<file path="config.mk">
export PLATFORM = ihp-sg13g2
export DESIGN_NAME = code_avg_fifo
export DESIGN_NICKNAME = d
export VERILOG_FILES = /design/src/rtl/code_avg_pkg.sv /design/src/rtl/code_fifo.sv /design/src/rtl/code_avg_fifo.sv
export SDC_FILE = /design/constraint.sdc
export NUM_CORES = 1
export LEC_CHECK = 0
export ABC_AREA = 1
export BUFFER_PORTS_ARGS = -buffer_cell sg13g2_buf_4
export CAP_MARGIN = 20
export CORE_MARGIN = 18
export CORE_UTILIZATION = 30
export CTS_CLUSTER_DIAMETER = 40
export CTS_CLUSTER_SIZE = 7
export DETAILED_ROUTE_END_ITERATION = 12
export GPL_ROUTABILITY_DRIVEN = 1
export PLACE_DENSITY = 0.45
export SYNTH_ARGS = -nofsm -noshare
export SYNTH_HDL_FRONTEND = slang
export SYNTH_SLANG_ARGS = --single-unit
</file>
<file path="constraint.sdc">
create_clock -name clk -period 1.2 [get_ports clk]
set_clock_uncertainty 0.05 [all_clocks]
set_input_delay 0.06 -clock clk [delete_from_list [all_inputs] [get_ports clk]]
set_output_delay 0.06 -clock clk [all_outputs]
set_load 0.02 [all_outputs]
</file>
<file path="src/rtl/code_avg_pkg.sv">
// code_avg_pkg: shared types, default sizes and width helpers for the code averaging FIFO
package code_avg_pkg;
  localparam int DEF_WIDTH = 4;
  localparam int DEF_AVG_LOG2 = 2;
  localparam int DEF_DEPTH = 4;
  typedef enum logic {ACC, PUSH} avg_state_e;
  function automatic int acc_w(input int width, input int avg_log2);
    return width + avg_log2;
  endfunction
  function automatic int lvl_w(input int depth);
    return $clog2(depth) + 1;
  endfunction
endpackage

</file>
<file path="src/rtl/code_fifo.sv">
// code_fifo: first-word-fall-through FIFO with sync clear; ports clk, rst_n, clear, push/din, pop/dout, full, empty, level
module code_fifo
  import code_avg_pkg::*;
#(
  parameter int WIDTH = DEF_WIDTH,
  parameter int DEPTH = DEF_DEPTH
) (
  input  logic                      clk,
  input  logic                      rst_n,
  input  logic                      clear,
  input  logic                      push,
  input  logic [WIDTH-1:0]          din,
  input  logic                      pop,
  output logic [WIDTH-1:0]          dout,
  output logic                      full,
  output logic                      empty,
  output logic [lvl_w(DEPTH)-1:0]   level
);
  localparam int PW = $clog2(DEPTH);
  localparam int LW = lvl_w(DEPTH);
  logic [WIDTH-1:0] mem [DEPTH];
  logic [PW-1:0] wr_ptr, rd_ptr;
  logic do_push, do_pop;
  assign full = level == LW'(DEPTH);
  assign empty = level == '0;
  // a push into a full FIFO is accepted only when a pop frees a slot in the same cycle
  assign do_pop = pop && !empty;
  assign do_push = push && (!full || do_pop);
  // head is forced to zero while empty so the output never shows stale or unwritten storage
  assign dout = empty ? '0 : mem[rd_ptr];
  always_ff @(posedge clk) begin
    if (do_push) mem[wr_ptr] <= din;
  end
  always_ff @(posedge clk or negedge rst_n) begin
    if (!rst_n) begin
      wr_ptr <= '0;
      rd_ptr <= '0;
      level <= '0;
    end else if (clear) begin
      wr_ptr <= '0;
      rd_ptr <= '0;
      level <= '0;
    end else begin
      if (do_push) wr_ptr <= wr_ptr + 1'b1;
      if (do_pop) rd_ptr <= rd_ptr + 1'b1;
      level <= level + LW'(do_push) - LW'(do_pop);
    end
  end
endmodule

</file>
<file path="src/rtl/code_avg_fifo.sv">
// code_avg_fifo: averages 2**AVG_LOG2 code samples and queues the results; ports clk, rst_n, clear, in_code/in_valid, out_data/out_valid/out_ready, level, overflow; CODE_AVG_ROUND_EN selects round-half-up with saturation instead of truncation
module code_avg_fifo
  import code_avg_pkg::*;
#(
  parameter int WIDTH = DEF_WIDTH,
  parameter int AVG_LOG2 = DEF_AVG_LOG2,
  parameter int DEPTH = DEF_DEPTH
) (
  input  logic                      clk,
  input  logic                      rst_n,
  input  logic                      clear,
  input  logic [WIDTH-1:0]          in_code,
  input  logic                      in_valid,
  output logic [WIDTH-1:0]          out_data,
  output logic                      out_valid,
  input  logic                      out_ready,
  output logic [lvl_w(DEPTH)-1:0]   level,
  output logic                      overflow
);
  localparam int AW = acc_w(WIDTH, AVG_LOG2);
  avg_state_e state, state_n;
  logic [AW-1:0] acc, acc_n;
  logic [AVG_LOG2-1:0] cnt, cnt_n;
  logic ovf_n, push, full, empty, pop;
  logic [WIDTH-1:0] result;
`ifdef CODE_AVG_ROUND_EN
  logic [AW:0] rsum;
  logic [WIDTH:0] rq;
  assign rsum = {1'b0, acc} + (AW+1)'(2 ** (AVG_LOG2 - 1));
  assign rq = rsum[AW:AVG_LOG2];
  assign result = rq[WIDTH] ? '1 : rq[WIDTH-1:0];
`else
  assign result = acc[AW-1:AVG_LOG2];
`endif
  assign out_valid = !empty;
  assign pop = out_valid && out_ready;
  always_comb begin
    state_n = state;
    acc_n = acc;
    cnt_n = cnt;
    ovf_n = overflow;
    push = 1'b0;
    if (state == ACC) begin
      if (in_valid) begin
        acc_n = acc + AW'(in_code);
        cnt_n = cnt + 1'b1;
        state_n = (cnt == '1) ? PUSH : ACC;
      end
    end else begin
      push = 1'b1;
      ovf_n = overflow || (full && !pop);
      // a sample arriving during the write cycle opens the next group
      acc_n = in_valid ? AW'(in_code) : '0;
      cnt_n = AVG_LOG2'(in_valid);
      state_n = ACC;
    end
    if (clear) begin
      state_n = ACC;
      acc_n = '0;
      cnt_n = '0;
      ovf_n = 1'b0;
      push = 1'b0;
    end
  end
  always_ff @(posedge clk or negedge rst_n) begin
    if (!rst_n) begin
      state <= ACC;
      acc <= '0;
      cnt <= '0;
      overflow <= 1'b0;
    end else begin
      state <= state_n;
      acc <= acc_n;
      cnt <= cnt_n;
      overflow <= ovf_n;
    end
  end
  code_fifo #(.WIDTH(WIDTH), .DEPTH(DEPTH)) u_fifo (
    .clk   (clk),
    .rst_n (rst_n),
    .clear (clear),
    .push  (push),
    .din   (result),
    .pop   (pop),
    .dout  (out_data),
    .full  (full),
    .empty (empty),
    .level (level)
  );
endmodule
</file>
==> flow_metrics.py, run 1 <==
metrics = {
    "status": {
        "status": "completed",
    },
    "routing": {
        "wl_per_cell_um": 20.6,
        "vias": 1511,
        "wl_metal3_um": 2670,
        "drcViolationCount": 0,
        "wl_metal4_um": 31,
        "wl_metal2_um": 3090,
        "drt_wl_total_um": 5790,
        "detail-route-antenna-nets": 0,
        "firstDrtPassIters": 4,
        "drt-vias-per-instance": 5.38,
        "drt_iter0_markers": 76,
        "routed.top_layer": "Metal4",
    },
    "floorplan": {
        "die_area_um2": 18800,
        "rows": 26,
        "io_pins": 18,
        "initial_core_util": 0.310,
        "core_um2": 9910,
        "nWellTaps": 0,
        "die_y_um": 137,
        "die_w_um": 137,
    },
    "timing": {
        "drv_slew": 0,
        "clock.fmax_mhz": 903,
        "fanout_violations": 0,
        "fin_crit_ns": 1.11,
        "hold_viol": 0,
        "rsz0062_at_grt": "yes",
        "worst_slew_pin_slew_ns": 0.192,
        "max_slew_margin": 0.923,
        "setup_viol": 0,
        "setup_slack_ns": 0.0924,
        "fin_crit_sh": 0.923,
    },
    "global_route": {
        "grt_max_degree": 9,
        "grt_pass1_vias": 1508,
        "grt_first_pass_wirelength_um": 9100,
        "grt_overflow": 0,
        "antenna_found_initial": 0,
        "grtUsageTotal": 0.0447,
    },
    "critical_path": {
        "rr_endpoint": "acc[4]",
        "critPathRequiredTime_ns": 1.26,
        "ff2ff_setup_slack_ns": 0.09,
        "cp.arrival_ns": 1.17,
        "crit_path_end_kind": "flip-flop",
        "crit_type": "reg -> reg",
        "reg2reg_from": "acc[0]",
        "cp_max_fo": 4,
        "start_kind": "flip-flop",
        "reg2reg_depth": 10,
    },
    "placement": {
        "pre_cts_ws_ns": 0.0446,
        "place_hpwl_um": 4160,
        "port_buffers": 17,
        "gp_congestion": 0.463,
    },
    "finish": {
        "fillers": 658,
        "diodes": 0,
        "seq_area_um2": 1620,
        "nNetsFinal": 285,
        "syn2layout_area_growth_pct": 26.4,
        "multiInputGateArea_um2": 1300,
        "layout-drive-gt1-share": 0.178,
    },
    "yosys": {
        "yosys_register_bits": 33,
        "synthDistinctLibCells": 22,
        "synth.cell_area_um2": 3070,
        "ys_warn_count": 1,
        "yosysSeqAreaShare": 0.526,
        "syn_inst": 205,
        "syn_avg_cell_area_um2": 15.0,
    },
    "hold_path": {
        "min_path_cells": 3,
        "hp-start": "in_code[3]",
        "min_path_type": "in -> reg",
        "whs_endpoint": "acc[3]",
    },
    "power_and_ir_drop": {
        "p_total_uw": 2890,
        "irDropWorstVdd_v": 0.00525,
        "sw_frac_of_total": 0.248,
        "p_comb_frac": 0.227,
        "p_sw_uw": 717,
        "cellPowerDensity_nw_per_um2": 744,
        "clkPwrFrac": 0.202,
        "p_leak_uw": 0.389,
        "p_seq_frac": 0.571,
        "internal-power_uw": 2170,
    },
    "clock_network": {
        "cts_sinks": 33,
        "cts_root_buffer": "buf_4",
        "cts_buffers": 9,
        "insertion_delay_ns": 0.22,
        "h-tree-depth": 3,
        "cts.reportedPaths.clkPinSlew_ns": 0.04,
        "tritoncts": "done",
        "cts_buffer_depth": 2,
    },
    "run": {
        "max_cap_viol_count": 0,
    },
}
[through the flow]
step / util / instance area, µm² / instances / TNS (ns) / hold WS [ns]
after floorplan: - / 3180 / 220 / 0 / 0.0627
after global placement: 0.355 / 3520 / 248 / 0 / 0.182
after detailed placement: 0.355 / 3520 / 248 / 0 / 0.184
after CTS: 0.377 / 3740 / 267 / 0 / 0.00808
after global routing: 0.392 / 3880 / 281 / -0.0356 / 0.00689
final: 0.392 / 3880 / 281 / 0 / 0.0194
[placed cells by master (no fill, tap or decap), types with 3 or more instances in the layout]
cell           instances
o21ai_1               28
nor3_1                 4
nor2_2                 4
inv_1                 30
dfrbpq_2               3
nand2_1               32
nor2_1                 8
nand2_2                7
tiehi                 16
buf_4                 29
a22oi_1                4
nand2b_1              10
a21o_1                 3
dlygate4sd3_1          4
dfrbpq_1              30
buf_2                  3
a21oi_1               20
nand3_1               11
buf_1                 22
[cell families after synthesis]
| logic type | Yosys count | synth area share |
|---|---|---|
| xor+xnor | 4 | 0.0189 |
| other cells | 1 | 0.00236 |
| flops | 33 | 0.526 |
| compound gates | 56 | 0.171 |
| simple gates | 82 | 0.227 |
| buf+inv | 29 | 0.0543 |
[cell type report]
type	instances	share of cell area
Sequential cell	33	0.418
Multi-Input combinational cell	142	0.333
Timing Repair Buffer	49	0.140
Inverter	25	0.0360
Clock buffer	9	0.0336
Tie cell	16	0.0299
Clock inverter	7	0.00981
[metal layers]
| layer | vias to the layer above | track usage |
|---|---|---|
| Metal5 | - | 0 |
| Metal2 | 666 | 0.108 |
| Metal1 | 837 | - |
| Metal4 | 0 | 0 |
| Metal3 | 8 | 0.0746 |
[state kept, by name (all words and copies together) (netlist names)]
register / flops
acc: 6
cnt: 2
overflow: 1
state: 1
u_fifo.level: 3
u_fifo.mem: 16
u_fifo.rd_ptr: 2
u_fifo.wr_ptr: 2
[worst max path at each step]
| stage | slack (ns) | cells after the start | to | startpoint |
|---|---|---|---|---|
| 6_report | 0.09 | 10 | acc[4] | acc[0] |
| 5_1_grt | -0.02 | 9 | acc[5] | acc[0] |
| 2_1_floorplan | 0.12 | 8 | u_fifo.mem[2][0] | u_fifo.level[1] |
| 3_5_place_dp | 0.04 | 9 | u_fifo.mem[2][1] | u_fifo.level[0] |
| 3_3_place_gp | 0.09 | 9 | u_fifo.mem[2][1] | u_fifo.level[0] |
| 4_1_cts | 0.02 | 9 | acc[5] | acc[0] |
[critical path, cell delays in order (launching register included)]
cell      delay (ns)
dfrbpq_2        0.20
nand2_2         0.07
o21ai_1         0.16
nand2_1         0.10
nand2_2         0.06
nand2_2         0.05
nand2_2         0.04
nand3_1         0.11
buf_1           0.10
nand2_1         0.03
nor2_1          0.03
[power groups by stage]
| stage | sequential, µW | combinational (µW) | clock (µW) |
|---|---|---|---|
| global placement | 1660 | 636 | 0 |
| finish | 1650 | 657 | 583 |
| CTS | 1650 | 643 | 609 |
| floorplan | 1690 | 339 | 0 |
| global route | 1660 | 742 | 660 |
| detailed placement | 1670 | 631 | 0 |
[Yosys cell counts (all sizes together)]
cell type   n  share of area
nor2b       2         0.0059
xor2        2         0.0094
a21o        3          0.012
and3        1         0.0041
a22oi       4          0.014
nand2b     10          0.030
o21ai      28          0.083
buf         4         0.0094
xnor2       2         0.0094
nand3      11          0.032
a21oi      21          0.062
nor3        5          0.017
nor2       12          0.033
nand2      39          0.098
tiehi       1         0.0024
nand4       2         0.0071
dfrbpq     33           0.53
inv        25          0.045
[what timing repair did]
item	CTS	global route
gates resized for setup	0	10
hold endpoints to repair	9	1
hold buffers	3	1
setup buffers	0	13
endpoints found under the setup margin	0	15
Note: power is estimated with default switching activity, not from simulation.
==> inputs of run 2 (changes only) <==
--- a/config.mk
+++ b/config.mk
@@ -5,7 +5,6 @@
 export SDC_FILE = /design/constraint.sdc
 export NUM_CORES = 1
 export LEC_CHECK = 0
-export ABC_AREA = 1
 export BUFFER_PORTS_ARGS = -buffer_cell sg13g2_buf_4
 export CAP_MARGIN = 20
 export CORE_MARGIN = 18
@@ -14,7 +13,7 @@
 export CTS_CLUSTER_SIZE = 7
 export DETAILED_ROUTE_END_ITERATION = 12
 export GPL_ROUTABILITY_DRIVEN = 1
-export PLACE_DENSITY = 0.45
+export PLACE_DENSITY = 0.44
 export SYNTH_ARGS = -nofsm -noshare
 export SYNTH_HDL_FRONTEND = slang
 export SYNTH_SLANG_ARGS = --single-unit
==> flow_metrics.py, run 2 <==
metrics = {
    "placement": {
        "place_hpwl_um": 4650,
        "gp_congestion": 0.467,
        "port_buffers": 17,
    },
    "finish": {
        "seq_area_um2": 1620,
        "final_common_cell": "dfrbpq_1",
        "mostFrequentLayoutCells": "dfrbpq_1 (32), buf_4 (26), nor2_1 (18), buf_1 (17)",
        "layout-drive-gt1-share": 0.137,
        "fillers": 678,
        "multiInputGateArea_um2": 1560,
        "nNetsFinal": 252,
        "reg_top3": "u_fifo.mem: 16 flops, acc: 6 flops, u_fifo.level: 3 flops",
        "syn2layout_area_growth_pct": 19.8,
        "diodes": 0,
        "largest_register_ffs": 16,
        "largest-register": "u_fifo.mem",
    },
    "critical_path": {
        "crit_chain": "dlygate4sd3_1 > buf_4 > nor2b_1 > a21oi_2 > nor2b_1 > nor2b_2 > mux2_1",
        "cpPeakStageDelay_ns": 0.35,
        "cp_max_fo": 4,
        "crit_path_end_kind": "flip-flop",
        "crit_type": "in -> reg",
        "critPathSlowestCell": "dlygate4sd3_1",
        "start_kind": "input pin",
        "critPathRequiredTime_ns": 1.26,
        "critical_path.most_common_cell": "nor2b_1",
        "cp.arrival_ns": 1.18,
    },
    "yosys": {
        "synth_area_leaders": "dfrbpq_1 (49%), mux2_1 (8.3%), mux4_1 (4.7%), nor2_1 (4.0%), o21ai_1 (3.9%)",
        "synthTopCellsByCount": "dfrbpq_1 (33), nor2_1 (18), nand2_1 (16), mux2_1 (15), o21ai_1 (14)",
        "yosys_register_bits": 33,
        "yosysTopAreaCellShare": 0.495,
        "synthDistinctLibCells": 31,
        "ys.flop_type": "dfrbpq_1",
        "syn_avg_cell_area_um2": 17.7,
        "yosys.area.top_type": "dfrbpq_1",
        "synth.cell_area_um2": 3270,
        "synth.most_common_cell": "dfrbpq_1",
        "ys_warn_count": 1,
        "syn_inst": 185,
        "yosysSeqAreaShare": 0.495,
    },
    "clock_network": {
        "cts.reportedPaths.clkPinSlew_ns": 0.04,
        "tritoncts": "done",
        "h-tree-depth": 3,
        "cts_buffer_depth": 2,
        "cts_sinks": 33,
        "cts_buffers": 9,
        "cts_root_buffer": "buf_4",
        "insertion_delay_ns": 0.23,
    },
    "routing": {
        "wl_metal3_um": 2530,
        "vias": 1472,
        "drcViolationCount": 0,
        "detail-route-antenna-nets": 0,
        "wl_metal4_um": 167,
        "drt_wl_total_um": 6070,
        "drt-vias-per-instance": 5.94,
        "wl_per_cell_um": 24.5,
        "firstDrtPassIters": 4,
        "wl_metal2_um": 3380,
        "drt_iter0_markers": 105,
    },
    "floorplan": {
        "initial_core_util": 0.309,
        "die_w_um": 140,
        "nWellTaps": 0,
        "core_um2": 10600,
        "rows": 27,
        "die_y_um": 140,
        "io_pins": 18,
        "die_area_um2": 19700,
    },
    "run": {
        "max_cap_viol_count": 0,
    },
    "timing": {
        "setup_viol": 0,
        "fin_tns_setup_ns": 0,
        "hold_viol": 0,
        "fin_crit_sh": 0.933,
        "holdWs_ns": 0.0372,
        "drv_slew": 0,
        "clock.fmax_mhz": 893,
        "fanout_violations": 0,
        "worst_slew_pin_slew_ns": 0.294,
        "max_slew_margin": 0.883,
        "rsz0062_at_grt": "no",
        "fin_crit_ns": 1.12,
    },
    "status": {
        "status": "completed",
    },
    "global_route": {
        "grt_overflow": 0,
        "grtUsageTotal": 0.0459,
        "grt_max_degree": 9,
        "grt_first_pass_wirelength_um": 9760,
        "antenna_found_initial": 0,
        "grt_pass1_vias": 1494,
    },
    "power_and_ir_drop": {
        "irDropWorstVdd_v": 0.00408,
        "p_leak_uw": 0.434,
        "cellPowerDensity_nw_per_um2": 589,
    },
    "hold_path": {
        "min_path_type": "in -> reg",
    },
}
-- run 2: cell count changes in the layout (fill, tap and decap cells not counted), sizes merged, moves of 8 or more --
| cell | previous run | this run |
|---|---|---|
| inv | 32 | 11 |
| a21oi | 21 | 12 |
| nand2 | 39 | 17 |
| mux2 | 0 | 15 |
| o21ai | 28 | 14 |
| nor2b | 2 | 12 |
| buf | 54 | 46 |
-- run 2: kinds of logic after synthesis --
group                     count (synthesis)  synth area share
buffers and inverters                    11            0.0278
and+or+nand+nor                          85             0.229
AOI/OAI and AO/OA                        29            0.0855
xor gates and xnor gates                  7            0.0311
DFF                                      33             0.495
other                                     1           0.00222
muxes                                    19             0.130
-- run 2: worst paths after layout --
path	endpoint	cells after the start	slack [ns]	startpoint
worst max-delay path	u_fifo.mem[0][0]	7	0.08	out_ready
worst min-delay path	acc[0]	4	0.04	in_code[0]
worst max register to register	acc[4]	6	0.09	acc[0]
worst min register to register	u_fifo.mem[2][0]	2	0.24	u_fifo.mem[2][0]
max in group asynchronous	u_fifo.rd_ptr[1]	3	0.42	rst_n
min in group asynchronous	acc[5]	2	0.38	rst_n
-- run 2: repair_timing --
action	in CTS	in global routing
setup buffers	0	2
gates resized for setup	0	4
endpoints found under the hold margin	1	6
hold buffers	1	1
endpoints found under the setup margin	0	9
-- run 2: routing by layer --
metal	global-route usage	share of wire	vias to the layer above
Metal1	-	-	782
Metal2	0.122	0.56	659
Metal3	0.0674	0.42	31
Metal4	0.00167	0.027	0
Metal5	0	0	-
-- run 2: where the power goes --
part | total (µW) | switching (µW) | internal [µW]
Sequential | 1550 | 26.6 | 1530
Combinational | 182 | 92.9 | 88.8
Clock | 571 | 279 | 292
Total | 2310 | 398 | 1910
-- run 2: layout make-up --
| cell class | count | area share |
|---|---|---|
| sequential | 33 | 0.413 |
| multi-input combinational | 140 | 0.399 |
| timing repair buffer | 39 | 0.110 |
| clock buffer | 9 | 0.0334 |
| tie | 16 | 0.0297 |
| clock inverter | 7 | 0.00973 |
| inverter | 4 | 0.00556 |
-- run 2: stage by stage --
stage / instance area (µm²) / power [µW] / utilization / setup WS, ns / std cells
2_1_floorplan: 3380 / 1680 / - / 0.0909 / 200
3_3_place_gp: 3690 / 1740 / 0.348 / 0.102 / 228
3_5_place_dp: 3690 / 1740 / 0.348 / 0.0509 / 228
4_1_cts: 3870 / 2320 / 0.366 / 0.0258 / 245
5_1_grt: 3920 / 2400 / 0.370 / 0.00949 / 248
6_report: 3920 / 2310 / 0.370 / 0.0800 / 248
-- run 2: worst max-delay path: cells and delay by family --
family | cells | cell delay (ns)
buf+inv | 2 | 0.45
simple gates | 3 | 0.40
mux | 1 | 0.19
compound gates | 1 | 0.09
==> inputs of run 3 (changes only) <==
==> constraint.sdc (replaced) <==
create_clock -name clk -period 1.2 [get_ports clk]
set_clock_uncertainty 0.05 [all_clocks]
set_input_delay 0.24 -clock clk [delete_from_list [all_inputs] [get_ports clk]]
set_output_delay 0.24 -clock clk [all_outputs]
set_load 0.02 [all_outputs]
==> flow_metrics.py, run 3 (synthesis results as in run 2) <==
metrics = {
    "critical_path": {
        "cp_max_fo": 5,
        "start_kind": "flip-flop",
        "rr_endpoint": "acc[5]",
        "cp.arrival_ns": 0.90,
        "crit_path_end_kind": "output port",
        "ff2ff_setup_slack_ns": 0.10,
        "crit_start": "u_fifo.rd_ptr[0]",
        "critPathRequiredTime_ns": 0.91,
        "reg2reg_depth": 6,
        "crit_type": "reg -> out",
        "reg2reg_from": "acc[0]",
    },
    "floorplan": {
        "rows": 27,
        "die_y_um": 140,
        "io_pins": 18,
        "initial_core_util": 0.309,
        "core_um2": 10600,
        "die_area_um2": 19700,
        "die_w_um": 140,
        "nWellTaps": 0,
    },
    "finish": {
        "largest_register_ffs": 16,
        "fin_cells": 247,
        "reg_top3": "u_fifo.mem: 16 flops, acc: 6 flops, u_fifo.level: 3 flops",
        "nNetsFinal": 251,
        "syn2layout_area_growth_pct": 19.9,
        "largest-register": "u_fifo.mem",
        "design_area_um2": 3920,
        "mostFrequentLayoutCells": "dfrbpq_1 (32), buf_4 (29), nor2_1 (18)",
        "layout-drive-gt1-share": 0.154,
        "diodes": 0,
        "fillers": 679,
        "final_common_cell": "dfrbpq_1",
    },
    "clock_network": {
        "tritoncts": "done",
        "h-tree-depth": 3,
        "cts_sinks": 33,
        "cts.reportedPaths.clkPinSlew_ns": 0.04,
        "insertion_delay_ns": 0.22,
        "cts_buffers": 9,
        "cts_buffer_depth": 2,
        "cts_root_buffer": "buf_4",
    },
    "power_and_ir_drop": {
        "cellPowerDensity_nw_per_um2": 588,
        "p_total_uw": 2300,
        "p_leak_uw": 0.434,
        "irDropWorstVdd_v": 0.00538,
    },
    "global_route": {
        "grt_max_degree": 9,
        "grt_pass1_vias": 1476,
        "grt_overflow": 0,
        "antenna_found_initial": 0,
        "grt_first_pass_wirelength_um": 9620,
        "grtUsageTotal": 0.0447,
    },
    "timing": {
        "max_slew_margin": 0.900,
        "fanout_violations": 0,
        "clock.fmax_mhz": 840,
        "worst_slew_pin_slew_ns": 0.250,
        "holdWs_ns": 0.153,
        "rsz0062_at_grt": "yes",
        "fin_crit_ns": 1.19,
        "setup_viol": 0,
        "fin_crit_sh": 0.992,
        "hold_viol": 0,
        "drv_slew": 0,
        "setup_slack_ns": 0.00977,
    },
    "routing": {
        "detail-route-antenna-nets": 0,
        "drt-vias-per-instance": 5.75,
        "drt_wl_total_um": 5970,
        "wl_metal3_um": 2500,
        "wl_metal2_um": 3340,
        "wl_metal4_um": 137,
        "drcViolationCount": 0,
        "drt_iter0_markers": 125,
        "firstDrtPassIters": 4,
        "wl_per_cell_um": 24.2,
        "vias": 1421,
        "routed.top_layer": "Metal4",
    },
    "placement": {
        "port_buffers": 17,
        "gp_congestion": 0.464,
        "post_dp_cell_area_um2": 3710,
        "place_inst": 229,
        "pre_cts_ws_ns": -0.0152,
        "place_hpwl_um": 4560,
    },
    "run": {
        "max_cap_viol_count": 0,
    },
    "status": {
        "status": "completed",
    },
    "hold_path": {
        "min_path_type": "in -> async",
    },
}
run 3: worst max-delay path by stage:
stage / end / slack, ns
after floorplan: u_fifo.mem[0][0] / 0.09
after global placement: acc[5] / 0.02
after detailed placement: acc[5] / -0.02
after CTS: out_data[0] / -0.01
after global routing: out_data[0] / -0.05
final: out_data[2] / 0.01
run 3: metrics by stage:
stage	util	TNS, ns
6_report	0.370	0
5_1_grt	0.370	-0.171
4_1_cts	0.367	-0.0209
3_5_place_dp	0.350	-0.0361
3_3_place_gp	0.350	0
2_1_floorplan	-	0
run 3: critical path, cell delays in order (launching register included):
cell and delay [ns]:
dfrbpq_2 0.26, mux4_1 0.25, nor2b_2 0.09, buf_4 0.08
run 3: layout make-up:
class	instances	area (µm²)	share of cell area
Inverter	4	21.8	0.00556
Tie cell	16	116	0.0296
Clock inverter	7	38.1	0.00973
Sequential cell	33	1620	0.413
Timing Repair Buffer	38	425	0.108
Multi-Input combinational cell	140	1570	0.400
Clock buffer	9	131	0.0333
run 3: power breakdown:
| part | internal, µW | switching, µW | total (µW) |
|---|---|---|---|
| clock network | 292 | 282 | 574 |
| logic | 85.6 | 88.4 | 174 |
| registers | 1530 | 27.6 | 1550 |
run 3: layer usage:
metal	global-route usage	vias up
Metal5	0	-
Metal4	0.000715	0
Metal3	0.0667	27
Metal2	0.118	619
Metal1	-	775
run 3: what timing repair did:
action                                  CTS  global route
setup buffers                             1             1
hold buffers                              0             0
gates cloned                              0             0
pin swaps                                 0             1
gates resized for setup                   2             4
endpoints found under the setup margin    5             8
hold endpoints to repair                  0             0
